$ cat src/rtl/i2c_master_controller_if.sv
// i2c_master_controller_if: command, status and SDA-module control signals of the I2C master controller
//   master modport: the controller (inputs Go/Address/RW/WriteData/ShiftIn, drives the rest)
//   slave modport : the user logic plus SDA module side of the same signals
interface i2c_master_controller_if;
    logic       Go;
    logic [6:0] Address;
    logic       RW;
    logic [7:0] WriteData;
    logic       ShiftIn;
    logic       SCL;
    logic       ReadorWrite;
    logic       Select;
    logic       StartStopAck;
    logic       ShiftOut;
    logic [7:0] ReadData;
    logic       Busy;
    logic       Done;
    logic       AckError;
    modport master (
        input  Go, Address, RW, WriteData, ShiftIn,
        output SCL, ReadorWrite, Select, StartStopAck, ShiftOut, ReadData, Busy, Done, AckError
    );
    modport slave (
        output Go, Address, RW, WriteData, ShiftIn,
        input  SCL, ReadorWrite, Select, StartStopAck, ShiftOut, ReadData, Busy, Done, AckError
    );
endinterface

$ cat src/rtl/i2c_master_controller.sv
// i2c_master_controller: sequences one single-byte I2C master transaction (START, addr+R/W, ACK, data, ACK/NACK, STOP)
//   Clock, Reset : system clock, synchronous active-high reset
//   bus.Go/Address/RW/WriteData : transaction request, latched when Go is accepted in IDLE
//   bus.ShiftIn  : SDA value returned by the SDA module, sampled on the last cycle of Q2
//   bus.SCL/ReadorWrite/Select/StartStopAck/ShiftOut : SCL and SDA-module controls
//   bus.ReadData/Busy/Done/AckError : transaction status and result
module i2c_master_controller #(
    parameter int QUARTER = 250
) (
    input logic                    Clock,
    input logic                    Reset,
    i2c_master_controller_if.master bus
);
    localparam int QW = $clog2(QUARTER);
    typedef enum logic [2:0] {IDLE, START, ADDR, ACK1, DATA, ACK2, STOP, DONE} state_t;
    state_t          state_q, state_d;
    logic [QW-1:0]   qcnt_q, qcnt_d;
    logic [1:0]      phase_q, phase_d;
    logic [2:0]      bit_q, bit_d;
    logic [7:0]      addr_q, addr_d;
    logic [7:0]      wdata_q, wdata_d;
    logic [7:0]      shift_q, shift_d;
    logic [7:0]      rdata_q, rdata_d;
    logic            ack_err_q, ack_err_d;
    logic            q_last, bit_end, sample, busy_st, rw;
    assign rw      = addr_q[0];
    assign q_last  = qcnt_q == QW'(QUARTER - 1);
    assign bit_end = q_last && phase_q == 2'd3;
    assign sample  = q_last && phase_q == 2'd2;
    assign busy_st = state_q != IDLE && state_q != DONE;
    always_comb begin
        state_d   = state_q;
        qcnt_d    = busy_st && !q_last ? qcnt_q + 1'b1 : '0;
        phase_d   = busy_st ? phase_q + (q_last ? 2'd1 : 2'd0) : 2'd0;
        bit_d     = bit_q;
        addr_d    = addr_q;
        wdata_d   = wdata_q;
        shift_d   = shift_q;
        rdata_d   = rdata_q;
        ack_err_d = ack_err_q;
        case (state_q)
            IDLE: if (bus.Go) begin
                addr_d    = {bus.Address, bus.RW};
                wdata_d   = bus.WriteData;
                ack_err_d = 1'b0;
                state_d   = START;
            end
            START: state_d = bit_end ? ADDR : START;
            ADDR: if (bit_end) begin
                bit_d   = bit_q + 3'd1;
                state_d = bit_q == 3'd7 ? ACK1 : ADDR;
            end
            ACK1: begin
                ack_err_d = ack_err_q | (sample & bus.ShiftIn);
                // an address NACK skips the data byte and goes straight to STOP
                if (bit_end) state_d = ack_err_q ? STOP : DATA;
            end
            DATA: begin
                if (sample && rw) shift_d = {shift_q[6:0], bus.ShiftIn};
                if (bit_end) begin
                    bit_d   = bit_q + 3'd1;
                    state_d = bit_q == 3'd7 ? ACK2 : DATA;
                end
            end
            ACK2: begin
                ack_err_d = ack_err_q | (sample & !rw & bus.ShiftIn);
                if (bit_end) begin
                    rdata_d = rw ? shift_q : rdata_q;
                    state_d = STOP;
                end
            end
            STOP: state_d = bit_end ? DONE : STOP;
            default: state_d = IDLE;
        endcase
    end
    always_ff @(posedge Clock) begin
        if (Reset) begin
            state_q   <= IDLE;
            qcnt_q    <= '0;
            phase_q   <= '0;
            bit_q     <= '0;
            addr_q    <= '0;
            wdata_q   <= '0;
            shift_q   <= '0;
            rdata_q   <= '0;
            ack_err_q <= 1'b0;
        end else begin
            state_q   <= state_d;
            qcnt_q    <= qcnt_d;
            phase_q   <= phase_d;
            bit_q     <= bit_d;
            addr_q    <= addr_d;
            wdata_q   <= wdata_d;
            shift_q   <= shift_d;
            rdata_q   <= rdata_d;
            ack_err_q <= ack_err_d;
        end
    end
    // controls decode from state and phase only, so they move on phase boundaries; bit-indexed ones on Q0
    assign bus.SCL          = state_q inside {ADDR, ACK1, DATA, ACK2} ? phase_q[1] :
                              state_q == STOP ? phase_q != 2'd0 : 1'b1;
    assign bus.ReadorWrite  = state_q == ACK1 || (state_q == DATA && rw) || (state_q == ACK2 && !rw);
    assign bus.Select       = state_q == ADDR || (state_q == DATA && !rw);
    assign bus.StartStopAck = state_q == START ? !phase_q[1] : state_q == STOP ? phase_q[1] : 1'b1;
    assign bus.ShiftOut     = state_q == ADDR ? addr_q[~bit_q] :
                              state_q == DATA && !rw ? wdata_q[~bit_q] : 1'b0;
    assign bus.ReadData     = rdata_q;
    assign bus.Busy         = busy_st;
    assign bus.Done         = state_q == DONE;
    assign bus.AckError     = ack_err_q;
endmodule

$ cat src/flat_wrapper.sv
// flat-port wrapper written by rule: the top's interface ports become plain ports
module i2c_master_controller_flat 
#(
    parameter int QUARTER = 250
)
  (Clock, Reset, bus_Go, bus_Address, bus_RW, bus_WriteData, bus_ShiftIn, bus_SCL, bus_ReadorWrite, bus_Select, bus_StartStopAck, bus_ShiftOut, bus_ReadData, bus_Busy, bus_Done, bus_AckError);
  i2c_master_controller_if bus_i ();
  input logic Clock;
  input logic Reset;
  input wire logic [$bits(bus_i.Go)-1:0] bus_Go;
  input wire logic [$bits(bus_i.Address)-1:0] bus_Address;
  input wire logic [$bits(bus_i.RW)-1:0] bus_RW;
  input wire logic [$bits(bus_i.WriteData)-1:0] bus_WriteData;
  input wire logic [$bits(bus_i.ShiftIn)-1:0] bus_ShiftIn;
  output wire logic [$bits(bus_i.SCL)-1:0] bus_SCL;
  output wire logic [$bits(bus_i.ReadorWrite)-1:0] bus_ReadorWrite;
  output wire logic [$bits(bus_i.Select)-1:0] bus_Select;
  output wire logic [$bits(bus_i.StartStopAck)-1:0] bus_StartStopAck;
  output wire logic [$bits(bus_i.ShiftOut)-1:0] bus_ShiftOut;
  output wire logic [$bits(bus_i.ReadData)-1:0] bus_ReadData;
  output wire logic [$bits(bus_i.Busy)-1:0] bus_Busy;
  output wire logic [$bits(bus_i.Done)-1:0] bus_Done;
  output wire logic [$bits(bus_i.AckError)-1:0] bus_AckError;
  assign bus_i.Go = bus_Go;
  assign bus_i.Address = bus_Address;
  assign bus_i.RW = bus_RW;
  assign bus_i.WriteData = bus_WriteData;
  assign bus_i.ShiftIn = bus_ShiftIn;
  assign bus_SCL = bus_i.SCL;
  assign bus_ReadorWrite = bus_i.ReadorWrite;
  assign bus_Select = bus_i.Select;
  assign bus_StartStopAck = bus_i.StartStopAck;
  assign bus_ShiftOut = bus_i.ShiftOut;
  assign bus_ReadData = bus_i.ReadData;
  assign bus_Busy = bus_i.Busy;
  assign bus_Done = bus_i.Done;
  assign bus_AckError = bus_i.AckError;
  i2c_master_controller #(.QUARTER(QUARTER)) u_core (.Clock(Clock), .Reset(Reset), .bus(bus_i));
endmodule
$ cat config.mk
export PLATFORM = ihp-sg13g2
export DESIGN_NAME = i2c_master_controller_flat
export DESIGN_NICKNAME = d
export VERILOG_FILES = /design/src/rtl/i2c_master_controller_if.sv /design/src/rtl/i2c_master_controller.sv /design/src/flat_wrapper.sv
export SDC_FILE = /design/constraint.sdc
export NUM_CORES = 1
export LEC_CHECK = 0
export ABC_CLOCK_PERIOD_IN_PS = 1100
export BUFFER_PORTS_ARGS = -buffer_cell sg13g2_buf_2
export CORE_UTILIZATION = 35
export DETAILED_ROUTE_END_ITERATION = 16
export GPL_ROUTABILITY_DRIVEN = 0
export HOLD_SLACK_MARGIN = 0.1
export PLACE_DENSITY = 0.59
export SLEW_MARGIN = 10
export SYNTH_ARGS = -nofsm -noshare
export SYNTH_HDL_FRONTEND = slang
export SYNTH_SLANG_ARGS = --single-unit
export TNS_END_PERCENT = 30
$ cat constraint.sdc
create_clock -name Clock -period 1.1 [get_ports Clock]
set_input_delay 0.055 -clock Clock [delete_from_list [all_inputs] [get_ports Clock]]
set_output_delay 0.055 -clock Clock [all_outputs]
set_load 0.05 [all_outputs]
Word level (Yosys, flattened, before mapping)
Cells that the tools add are included.

cells by class
  equality and inequality tests = 17
  add/sub/neg operators = 3
  mux-type cells = 24
  bitwise logic cells = 8
  reductions and logical operators = 28
  $lt $le $gt $ge = 1

operators by type and width
  operator             count
  $pmux 3 s7           1
  $eq 3x3->1 const B   5
  $mux 3               5
  $mux 1               13
  $add 8x1->8 const B  1
  $eq 8x8->1 const B   1
  $logic_and 1x1->1    8
  $ne 2x1->1 const B   4
  $reduce_and 2->1     4
  $bmux 1 s3           2
  $eq 3x2->1 const B   2
  $reduce_bool 3->1    2
  $reduce_or 2->1      3
  $reduce_and 5->1     1
  $eq 2x2->1 const B   2
  $lt 3x4->1 const B   1
  $mux 2               2
  $reduce_bool 4->1    1
  $add 3x1->3 const B  1
  $and 1x1->1          3
  $eq 3x1->1 const B   1
  $logic_not 1->1      3
  $logic_not 3->1      1
  $logic_or 1x1->1     3
  other kinds (9)      11

word-level totals
  bits in registers = 49
  input port bits = 20
  output and inout port bits = 16
  word-level logic and storage cells = 90

Logic depth before layout (Yosys ltp)
Gate-level depths: netlist of the first run.

  word-level depth = 6
  mapped depth = 7
  mapped depth without buffers = 5

Worst setup path before layout of the first run
Ideal clock, no wire load.

  path kind = reg-to-reg
  from = register u_core.state_q[1]
  to = register u_core.qcnt_q[1]
  clock period less this slack = 1503 ps
  stages on the path, launching flop included = 7
  buffers on the path = 1
  data arrival time = 1375 ps
  path slack = -403 ps
  path through = dfrbpq_1 > buf_8 > and3_1 > a21oi_1 > nand2b_1 > nand2b_1 > a21oi_1

between the ends
  longest elaborated chain between the ends = 5
  elaborated cells between the ends (all ways) = 6
  classes of those cells = eq/ne: 1; bitwise: 1; reduce/logical: 4

ends and longest elaborated chain
  element                                                 line                         RTL
  from (decl)                                             i2c_master_controller.sv:16  state_t state_q, state_d;
  from (signal assigned)                                  i2c_master_controller.sv:88  state_q <= state_d;
  $ne 3x3->1 / $reduce_bool 3->1 (equally long branches)  i2c_master_controller.sv:30  assign busy_st = state_q != IDLE && state_q != DONE;
  $logic_and 1x1->1 *                                     i2c_master_controller.sv:30
  named net bus_Busy                                      flat_wrapper.sv:21           output wire logic [$bits(bus_i.Busy)-1:0] bus_Busy;
  $logic_and 1x1->1 *                                     i2c_master_controller.sv:33  qcnt_d = busy_st && !q_last ? qcnt_q + 1'b1 : '0;
  $not 1->1 (no line) *                                   n/a
  $reduce_or 2->1 (no line) *                             n/a
  to (signal assigned)                                    i2c_master_controller.sv:89  qcnt_q <= qcnt_d;
  to (decl)                                               i2c_master_controller.sv:17  logic [QW-1:0] qcnt_q, qcnt_d;

The timed path passes the listed nets; every way through them passes the cells marked *.
A chain may end at the register's enable or synchronous reset.

Worst setup path after layout of the first run
  from = register u_core.bit_q[1]
  to = output bus_ShiftOut

between the ends
  longest elaborated chain between the ends = 5
  elaborated cells between the ends (all ways) = 7
  classes of those cells = mux: 6; bitwise: 1

ends and longest elaborated chain
  element                       line                                                        RTL
  from (decl)                   i2c_master_controller.sv:19                                 logic [2:0] bit_q, bit_d;
  from (signal assigned)        i2c_master_controller.sv:91                                 bit_q <= bit_d;
  $not 3->3 *                   i2c_master_controller.sv:105, i2c_master_controller.sv:106
  $bmux 1 s3                    i2c_master_controller.sv:106                                state_q == DATA && !rw ? wdata_q[~bit_q] : 1'b0;
  $mux 1 (not written as such)  i2c_master_controller.sv:106
  $mux 1                        i2c_master_controller.sv:106
  $mux 1 *                      i2c_master_controller.sv:105                                assign bus.ShiftOut = state_q == ADDR ? addr_q[~bit_q] :
  to (decl)                     flat_wrapper.sv:19                                          output wire logic [$bits(bus_i.ShiftOut)-1:0] bus_ShiftOut;

Mark *: on every way between the ends. The rest lies on a longest branch, timed or not. The select of a mux whose other input is x is not followed.

==> run_results.csv, run 1 <==
group,metric,value,unit
routing,ant_nets,0,
sta,setup_repair_after_global_routing_missed_its_margin,"yes",
hold_path,worst_hold_path_cell_count,6,
sta,fanout_violations,0,
yosys,yosys.area_share.simple,25.6,%
yosys,post_synthesis_instance_area,4690,sq um
critical_path,critical_path.reg2reg.endpoint,"u_core.state_q[1]$_SDFFE_PP0P_",
clock_network,cts_h_tree_lvls,3,
cells_and_area,count_of_fill_cells_added_during_filler_insertion,775,
routing,routed_wirelength,8.63,mm
routing,routed_wirelength_normalized_by_instance_count,20.3,microns
critical_path,worstSetupPathType,"reg2out",
sta,final_hold_viol_count,0,
sta,timing.final.crit_period,1.19,ns
yosys,dominantRegCellSynth,"sg13g2_dfrbpq_1",
outcome,status,"finished with violations",
clock_network,tritoncts.num_buffers,9,
place,buffers_added_on_ports,35,
routing,drcViolationCount,0,
yosys,yosys-top-cells-count,"sg13g2_nand2_1, sg13g2_dfrbpq_1, sg13g2_a21oi_1",
yosys,synthesis_stage_register_bit_count,49,
routing,highest-signal-layer,"Metal4",
critical_path,reg2reg_slack,-0.05,ns
yosys,avgSynthCellArea,17.3,sq um
die,die_height,151,microns
grt,wire_length_of_the_first_global_routing_pass,13.6,mm
power_and_ir_drop,power.density_cell_area,542,nW/um^2
hold_path,hold_end,"u_core.state_q[0]$_SDFFE_PP0P_",
power_and_ir_drop,p_leak,457,nW
grt,groute.usage.overall,5.27,%
sta,skew,0.00671,ns
critical_path,worst-r2r-cell-count,6,
clock_network,tritoncts_num_sinks,49,
critical_path,cp.required,1.04,ns
yosys,synth_compound_area_share,8.83,%
routing,drt_pre_antenna_iters,4,
die,fp.dieArea,22700,sq um
place,place_worst_setup_slack,0.000668,ns
sta,period_share,108,%
critical_path,critical-path-slowest-cell,"sg13g2_dfrbpq_2",
clock_network,clockRootBuffer,"sg13g2_buf_4",
yosys,largest_family_of_logic_cells_by_synthesized_area,"simple AND/OR/NAND/NOR gates",
cells_and_area,layout.area.seq,2420,sq um
critical_path,cpLargestDelayFamily,"simple AND/OR/NAND/NOR gates",
cells_and_area,area_growth,33.9,%
die,die_w,151,microns
critical_path,critPathArrivalTime,1.14,ns
cells_and_area,antenna_cells_inserted,0,
critical_path,path_cells,"buf_8 -> mux2_1 -> nor2_1 -> nor4_2 -> a22oi_1 -> nand2_1 -> buf_8",
sta,finalWorstSetupSlack,-0.0906,ns
yosys,post_synth_main_area_contributors,"sg13g2_dfrbpq_1, sg13g2_nand2_1, sg13g2_a21oi_1, sg13g2_mux2_1, sg13g2_nor2_1",
die,num_tap_cells,0,
sta,worst_hold_slack,0.244,ns
cells_and_area,drive_gt1_share,25.6,%
yosys,yosysTopAreaCell,"sg13g2_dfrbpq_1",
yosys,synthMostInstantiatedCell,"sg13g2_nand2_1",
outcome,failed_checks,"negative setup slack",
place,dpl.hpwl,6.41,mm
grt,first_global_vias,2254,
yosys,yosysWarnings,1,
routing,detail_route.vias_per_cell,5.21,
die,design.core.area,13100,sq um
sta,final-max-slew-violation-count,0,
critical_path,critPathCaptureType,"output port",
power_and_ir_drop,power.ir.vdd_worst,22.8,mV
clock_network,cts.clk_slew.worst_paths,0.05,ns
critical_path,timing.critical_path.slowest_cell_delay,0.21,ns
cells_and_area,combined_area_of_the_multi_input_logic_cells,2150,sq um
yosys,muxShareOfSynthArea,6.27,%
grt,antenna_found_initial,0,
routing,drt-metal2-wl,4.82,mm
flow_run,maxCapViolCount,0,
critical_path,r2r-start,"u_core.qcnt_q[7]$_SDFF_PP0_",
yosys,synth-seq-area-share,51.2,%
critical_path,critical_path.startpoint_type,"flop",
routing,via_total_after_detailed_routing,2215,
die,floorplan.initialDensity,35.9,%
critical_path,worst_path_most_repeated_cell,"sg13g2_buf_8",
cells_and_area,fin_nets,440,
sta,relSlewSlack,92.3,%
grt,grt_max_degree,9,
hold_path,min-delay-path-class,"in2reg",
clock_network,worst_skew_late_latency,0.23,ns
sta,worst-slew-pin-transition,0.193,ns
yosys,fraction_of_post_synthesis_cell_area_in_the_top_cell_type_by_area,51.2,%
critical_path,timing.critical_path.fanout_max,5,
routing,drtIter0Drc,122,
routing,metal3_wl_post_dr,3.44,mm
die,placementRows,30,
critical_path,cp_num_buf_inv,2,
hold_path,worst_hold_startpoint,"bus_Go",
clock_network,clk_path_buf_depth,2,
yosys,ys_types,35,
yosys,synth_cells,271,
routing,route.metal4.wl,370,microns
sta,finalSetupViolCount,3,
clock_network,cts_tree,"done",
die,ios,36,
yosys,synthXorXnorAreaFrac,3.72,%
grt,globalRoute.totalOverflow,0,
sta,maxClockFrequency,840,MHz
-- kinds of logic after synthesis --
logic type	count (synthesis)
compound gates	40
xor+xnor	12
buf+inv	20
flops	49
mux	14
other cells	1
simple gates	135
-- repair_timing --
item                       in CTS  in global routing
setup endpoints to repair      18                 35
hold buffers                   18                  0
gates resized for setup        10                 23
pin swaps                       4                 19
hold endpoints to repair       21                  0
setup buffers                   4                  8
-- per-stage QoR --
stage | TNS, ns | cells | total power, mW | instance area, sq um | utilization (%)
2_1_floorplan | -0.541 | 319 | 2.59 | 5050 | -
3_3_place_gp | 0 | 379 | 2.65 | 5550 | 42.5
3_5_place_dp | 0 | 379 | 2.66 | 5550 | 42.5
4_1_cts | -0.101 | 417 | 3.43 | 6120 | 46.9
5_1_grt | -2.16 | 425 | 3.52 | 6270 | 48.0
6_report | -0.138 | 425 | 3.40 | 6270 | 48.0
-- placed cells by master (no fill, tap or decap), drive strengths merged, types with 2 or more instances in the layout --
master	n
nand2	61
nor2b	10
buf	98
mux4	2
and3	3
o21ai	4
nand4	6
xor2	10
inv	10
xnor2	2
nor4	5
nand3	5
mux2	12
dfrbpq	49
nor2	22
dlygate4sd3	18
a21oi	34
nand2b	11
tiehi	49
nor3	3
and2	5
-- registers in the layout, summed over array words and instances, names as in the netlist, 2 cells and up --
name,flops
u_core.bit_q,3
u_core.state_q,3
u_core.shift_q,8
u_core.bus.ReadData,8
u_core.addr_q,8
u_core.qcnt_q,8
u_core.phase_q,2
u_core.wdata_q,8
-- per-layer routing --
layer | vias to the layer above | global-route usage, %
Metal5 | - | 0
Metal2 | 952 | 13.7
Metal1 | 1208 | -
Metal3 | 55 | 7.91
Metal4 | 0 | 0.143
-- report_power, final --
group | switching, mW | internal, mW
logic | 0.105 | 0.102
clock network | 0.408 | 0.321
registers | 0.0149 | 2.45
-- how the worst max path moves through the flow --
stage,from,to,slack (ns),cells past startpoint
after floorplan,u_core.state_q[2]$_SDFFE_PP0P_,u_core.qcnt_q[1]$_SDFF_PP0_,-0.10,6
after global placement,u_core.qcnt_q[3]$_SDFF_PP0_,u_core.state_q[2]$_SDFFE_PP0P_,0.02,6
after detailed placement,u_core.qcnt_q[1]$_SDFF_PP0_,u_core.shift_q[6]$_SDFFE_PP0P_,0.0007,6
after CTS,u_core.bit_q[1]$_SDFFE_PP0P_,bus_ShiftOut,-0.1,7
after global routing,u_core.state_q[2]$_SDFFE_PP0P_,bus_ShiftOut,-0.18,6
final,u_core.bit_q[1]$_SDFFE_PP0P_,bus_ShiftOut,-0.09,7
-- worst reg2reg max path, delay by kind of cell (launching register included) --
| kind | cells | stage delay (ns) |
|---|---|---|
| DFF | 1 | 0.22 |
| AOI/OAI and AO/OA | 1 | 0.06 |
| buffers and inverters | 2 | 0.24 |
| and+or+nand+nor | 3 | 0.49 |
-- cell type report --
class / count / share of cell area (%)
sequential: 49 / 38.5
multi-input combinational: 201 / 34.2
timing repair buffer: 107 / 18.6
clock buffer: 9 / 2.08
inverter: 3 / 0.289
clock inverter: 7 / 0.607
tie: 49 / 5.67
(Power assumes the default switching activity.)
==> run 2, diff against run 1 <==
--- a/config.mk
+++ b/config.mk
@@ -7,11 +7,13 @@
 export LEC_CHECK = 0
 export ABC_CLOCK_PERIOD_IN_PS = 1100
 export BUFFER_PORTS_ARGS = -buffer_cell sg13g2_buf_2
+export CELL_PAD_IN_SITES_DETAIL_PLACEMENT = 1
+export CELL_PAD_IN_SITES_GLOBAL_PLACEMENT = 2
 export CORE_UTILIZATION = 35
 export DETAILED_ROUTE_END_ITERATION = 16
 export GPL_ROUTABILITY_DRIVEN = 0
 export HOLD_SLACK_MARGIN = 0.1
-export PLACE_DENSITY = 0.59
+export PLACE_DENSITY = 0.88
 export SLEW_MARGIN = 10
 export SYNTH_ARGS = -nofsm -noshare
 export SYNTH_HDL_FRONTEND = slang
==> run_results.csv, run 2 (synthesized netlist as in run 1, its figures left out) <==
group,metric,value,unit
sta,final-max-slew-violation-count,0,
die,fp.dieArea,22700,sq um
critical_path,critical-path-slowest-cell,"sg13g2_dfrbpq_2",
cells_and_area,drive_gt1_share,27.4,%
sta,worst_hold_slack,0.126,ns
outcome,status,"finished with violations",
sta,fanout_violations,0,
clock_network,tritoncts_num_sinks,49,
die,placementRows,30,
power_and_ir_drop,totalPowerFinal,3.41,mW
cells_and_area,final-instance-count-excl-fill,424,
routing,detail_route.vias_per_cell,5.21,
sta,maxClockFrequency,840,MHz
clock_network,tritoncts.num_buffers,9,
routing,drtIter0Drc,103,
critical_path,critical_path.startpoint_type,"flop",
die,die_w,151,microns
sta,period_share,108,%
die,floorplan.initialDensity,35.9,%
die,design.core.area,13100,sq um
grt,grt_max_degree,9,
routing,drcViolationCount,0,
die,num_tap_cells,0,
die,die_height,151,microns
cells_and_area,count_of_fill_cells_added_during_filler_insertion,920,
power_and_ir_drop,power.density_cell_area,544,nW/um^2
critical_path,cpLargestDelayFamily,"flip-flops",
critical_path,worstSetupPathType,"reg2out",
sta,setup_repair_after_global_routing_missed_its_margin,"yes",
cells_and_area,fin_nets,439,
grt,first_global_vias,2338,
clock_network,clockRootBuffer,"sg13g2_buf_4",
sta,finalSetupViolCount,3,
grt,antenna_found_initial,0,
clock_network,cts.clk_slew.worst_paths,0.05,ns
routing,routed_wirelength_normalized_by_instance_count,22.2,microns
cells_and_area,area_growth,33.6,%
outcome,failed_checks,"negative setup slack",
critical_path,timing.critical_path.fanout_max,7,
clock_network,cts_h_tree_lvls,3,
routing,via_total_after_detailed_routing,2207,
critical_path,cp.required,1.04,ns
sta,finalWorstSetupSlack,-0.0904,ns
sta,skew,0.00435,ns
sta,relSlewSlack,93.1,%
clock_network,cts_tree,"done",
grt,groute.usage.overall,5.68,%
clock_network,clk_path_buf_depth,2,
hold_path,min-delay-path-class,"in2reg",
power_and_ir_drop,power.ir.vdd_worst,4.16,mV
critical_path,critPathCaptureType,"output port",
cells_and_area,antenna_cells_inserted,0,
flow_run,maxCapViolCount,0,
cells_and_area,mostFrequentLayoutCell,"sg13g2_nand2_1",
critical_path,path_cells,"buf_2 -> mux2_1 -> nor2_2 -> nor4_2 -> a22oi_1 -> nand2_2 -> buf_8",
sta,worst-slew-pin-transition,0.172,ns
routing,drt_pre_antenna_iters,4,
place,place.detailed.instances,380,
critical_path,timing.critical_path.slowest_cell_delay,0.24,ns
routing,ant_nets,0,
power_and_ir_drop,p_leak,414,nW
die,ios,36,
critical_path,critPathArrivalTime,1.14,ns
place,place_worst_setup_slack,-0.0419,ns
clock_network,worst_skew_late_latency,0.23,ns
grt,wire_length_of_the_first_global_routing_pass,14.6,mm
place,buffers_added_on_ports,35,
sta,timing.final.crit_period,1.19,ns
sta,final_hold_viol_count,0,
grt,globalRoute.totalOverflow,0,
critical_path,cp_num_buf_inv,2,
place,dpl.hpwl,7.02,mm
routing,routed_wirelength,9.40,mm
cells_and_area,most-common-layout-cells,"sg13g2_nand2_1, sg13g2_tiehi, sg13g2_buf_2",
[run 2: changes by cell type in the layout (fill, tap and decap cells not counted), moves of 2 or more]
cell	delta
sg13g2_buf_1	-4
sg13g2_buf_2	+3
sg13g2_buf_4	+3
sg13g2_buf_8	-2
[run 2: worst register-to-register path: stages, from the launching register on]
cell and delay [ns]:
sg13g2_dfrbpq_1 0.18, sg13g2_nand2b_2 0.13, sg13g2_buf_1 0.09, sg13g2_nor4_2 0.14
sg13g2_buf_2 0.13, sg13g2_nand4_1 0.13, sg13g2_xor2_1 0.13, sg13g2_nor2_1 0.06
[run 2: cell type report]
class	count	area, sq um	share of cell area, %
flip-flops and latches	49	2420	38.6
inverters	3	16.3	0.261
tie cells	49	356	5.68
repair buffers	106	1140	18.3
clock buffers	9	131	2.09
clock inverters	7	38.1	0.609
multi-input cells	201	2160	34.5
[run 2: worst paths after layout]
path | startpoint | endpoint | slack, ns | cells after the start
hold reg to reg | u_core.wdata_q[1]$_SDFFE_PP0P_ | u_core.wdata_q[1]$_SDFFE_PP0P_ | 0.31 | 2
hold / removal | bus_ShiftIn | u_core.shift_q[0]$_SDFFE_PP0P_ | 0.13 | 3
setup reg to reg | u_core.qcnt_q[1]$_SDFF_PP0_ | u_core.bit_q[2]$_SDFFE_PP0P_ | -0.01 | 7
setup / recovery | u_core.bit_q[1]$_SDFFE_PP0P_ | bus_ShiftOut | -0.09 | 7
[run 2: where the power goes]
group          internal [mW]  switching, mW  total, mW
Clock                  0.321          0.418      0.739
Sequential              2.44         0.0145       2.46
Combinational          0.101          0.107      0.208
Total                   2.87          0.539       3.41
[run 2: timing repair]
action                                  4_1_cts  5_1_grt
endpoints found under the setup margin       14       41
hold buffers                                 17        0
resized for setup                            17       28
endpoints found under the hold margin        19        0
pin swaps                                     8       11
setup buffers                                 3        8
[run 2: layer usage]
layer   track usage (%)  wire length [microns]
Metal2             14.7                   5280
Metal3             8.54                   3960
Metal4            0.183                    161
Metal5                0                      0
[run 2: metrics by stage]
stage	cell area, sq um	util (%)	TNS, ns
finish	6260	47.9	-0.101
global route	6260	47.9	-1.08
CTS	6100	46.7	-0.148
detailed placement	5550	42.5	-0.160
global placement	5550	42.5	0
floorplan	5050	-	-0.541
==> run 3, diff against run 2 <==
--- a/config.mk
+++ b/config.mk
@@ -6,7 +6,7 @@
 export NUM_CORES = 1
 export LEC_CHECK = 0
 export ABC_CLOCK_PERIOD_IN_PS = 1100
-export BUFFER_PORTS_ARGS = -buffer_cell sg13g2_buf_2
+export BUFFER_PORTS_ARGS = -buffer_cell sg13g2_buf_4
 export CELL_PAD_IN_SITES_DETAIL_PLACEMENT = 1
 export CELL_PAD_IN_SITES_GLOBAL_PLACEMENT = 2
 export CORE_UTILIZATION = 35
==> run_results.csv, run 3 (synthesized netlist as in run 1, its figures left out) <==
group,metric,value,unit
power_and_ir_drop,totalPowerFinal,3.45,mW
hold_path,min-delay-path-class,"in2reg",
cells_and_area,most-common-layout-cells,"sg13g2_nand2_1, sg13g2_tiehi, sg13g2_buf_4",
cells_and_area,drive_gt1_share,28.1,%
clock_network,cts.clk_slew.worst_paths,0.05,ns
critical_path,critPathCaptureType,"output port",
sta,relSlewSlack,92.2,%
outcome,status,"finished with violations",
place,place_worst_setup_slack,-0.0556,ns
die,design.core.area,13100,sq um
routing,ant_nets,0,
sta,period_share,108,%
critical_path,critPathArrivalTime,1.14,ns
die,floorplan.initialDensity,35.9,%
cells_and_area,fin_nets,435,
place,dpl.hpwl,6.97,mm
clock_network,cts_h_tree_lvls,3,
routing,drt_pre_antenna_iters,4,
critical_path,timing.critical_path.slowest_cell_delay,0.21,ns
sta,maxClockFrequency,840,MHz
grt,wire_length_of_the_first_global_routing_pass,14.7,mm
die,die_w,151,microns
hold_path,worst_hold_path_cell_count,5,
critical_path,path_cells,"nor2b_2 -> nand2b_1 -> nor4_2 -> a22oi_1 -> nand2_2 -> buf_8",
clock_network,cts_tree,"done",
die,fp.dieArea,22700,sq um
cells_and_area,area_growth,37.6,%
grt,grt_max_degree,9,
critical_path,worstSetupPathType,"reg2out",
sta,final_hold_viol_count,0,
die,die_height,151,microns
sta,worst-slew-pin-transition,0.196,ns
grt,groute.usage.overall,5.79,%
routing,drt-metal2-wl,5.37,mm
clock_network,clockRootBuffer,"sg13g2_buf_4",
routing,drcViolationCount,0,
clock_network,tritoncts_num_sinks,49,
routing,metal3_wl_post_dr,3.86,mm
critical_path,cp.required,1.04,ns
sta,setup_repair_after_global_routing_missed_its_margin,"yes",
sta,finalWorstSetupSlack,-0.0901,ns
sta,final-max-slew-violation-count,0,
sta,worst_hold_slack,0.239,ns
clock_network,tritoncts.num_buffers,9,
routing,route.metal4.wl,75,microns
cells_and_area,antenna_cells_inserted,0,
outcome,failed_checks,"negative setup slack",
clock_network,worst_skew_late_latency,0.24,ns
grt,antenna_found_initial,0,
sta,fanout_violations,0,
flow_run,maxCapViolCount,0,
sta,finalSetupViolCount,9,
power_and_ir_drop,power.ir.vdd_worst,5.33,mV
clock_network,clk_path_buf_depth,2,
routing,routed_wirelength,9.31,mm
grt,first_global_vias,2335,
die,placementRows,30,
power_and_ir_drop,p_leak,407,nW
routing,via_total_after_detailed_routing,2152,
grt,globalRoute.totalOverflow,0,
sta,skew,0.00653,ns
critical_path,critical-path-slowest-cell,"sg13g2_dfrbpq_2",
critical_path,critical_path.startpoint_type,"flop",
place,buffers_added_on_ports,35,
cells_and_area,final-instance-count-excl-fill,420,
routing,detail_route.vias_per_cell,5.12,
power_and_ir_drop,power.density_cell_area,535,nW/um^2
place,place.detailed.instances,382,
sta,tns,-0.242,ns
routing,routed_wirelength_normalized_by_instance_count,22.2,microns
critical_path,timing.critical_path.fanout_max,3,
routing,drtIter0Drc,83,
sta,timing.final.crit_period,1.19,ns
critical_path,worst-r2r-cell-count,6,
die,ios,36,
die,num_tap_cells,0,
run 3: repair_timing:
item	CTS	global route
setup buffers	2	2
setup endpoints to repair	12	39
hold buffers	18	0
gates resized for setup	17	28
endpoints found under the hold margin	18	0
pin swaps	4	14
run 3: final timing paths:
check                                               startpoint                        endpoint  slack (ns)
worst min register to register  u_core.wdata_q[4]$_SDFFE_PP0P_  u_core.wdata_q[4]$_SDFFE_PP0P_        0.31
worst max-delay path            u_core.state_q[2]$_SDFFE_PP0P_                    bus_ShiftOut       -0.09
worst max register to register  u_core.state_q[2]$_SDFFE_PP0P_  u_core.shift_q[6]$_SDFFE_PP0P_       -0.03
worst min-delay path                                    bus_Go   u_core.addr_q[0]$_SDFFE_PP0P_        0.24
run 3: cell type report:
| class | instances | area (sq um) |
|---|---|---|
| Fill cell | 914 | 6610 |
| Sequential cell | 49 | 2420 |
| Inverter | 3 | 16.3 |
| Timing Repair Buffer | 102 | 1300 |
| Multi-Input combinational cell | 201 | 2180 |
| Clock inverter | 7 | 38.1 |
| Tie cell | 49 | 356 |
| Clock buffer | 9 | 131 |
run 3: report_power, final:
| part | switching [mW] | internal [mW] |
|---|---|---|
| clock | 0.432 | 0.322 |
| sequential | 0.0158 | 2.44 |
| combinational | 0.112 | 0.124 |
| total | 0.560 | 2.89 |
run 3: metrics by stage:
step | util (%) | area [sq um]
after global routing | 49.4 | 6450
after global placement | 44.2 | 5770
after floorplan | - | 5050
after CTS | 48.4 | 6320
final | 49.4 | 6450
after detailed placement | 44.2 | 5770
run 3: critical path, delay by kind of cell, from the launching register on:
family	cells	cell delay, ns
compound gates	1	0.12
buf+inv	1	0.09
flops	1	0.21
simple gates	4	0.47
run 3: per-layer routing:
layer,up-vias,GRT usage (%),part of all wire [%]
Metal2,950,15.2,58
Metal5,-,0,0
Metal4,0,0,0.81
Metal1,1190,-,-
Metal3,12,8.73,41
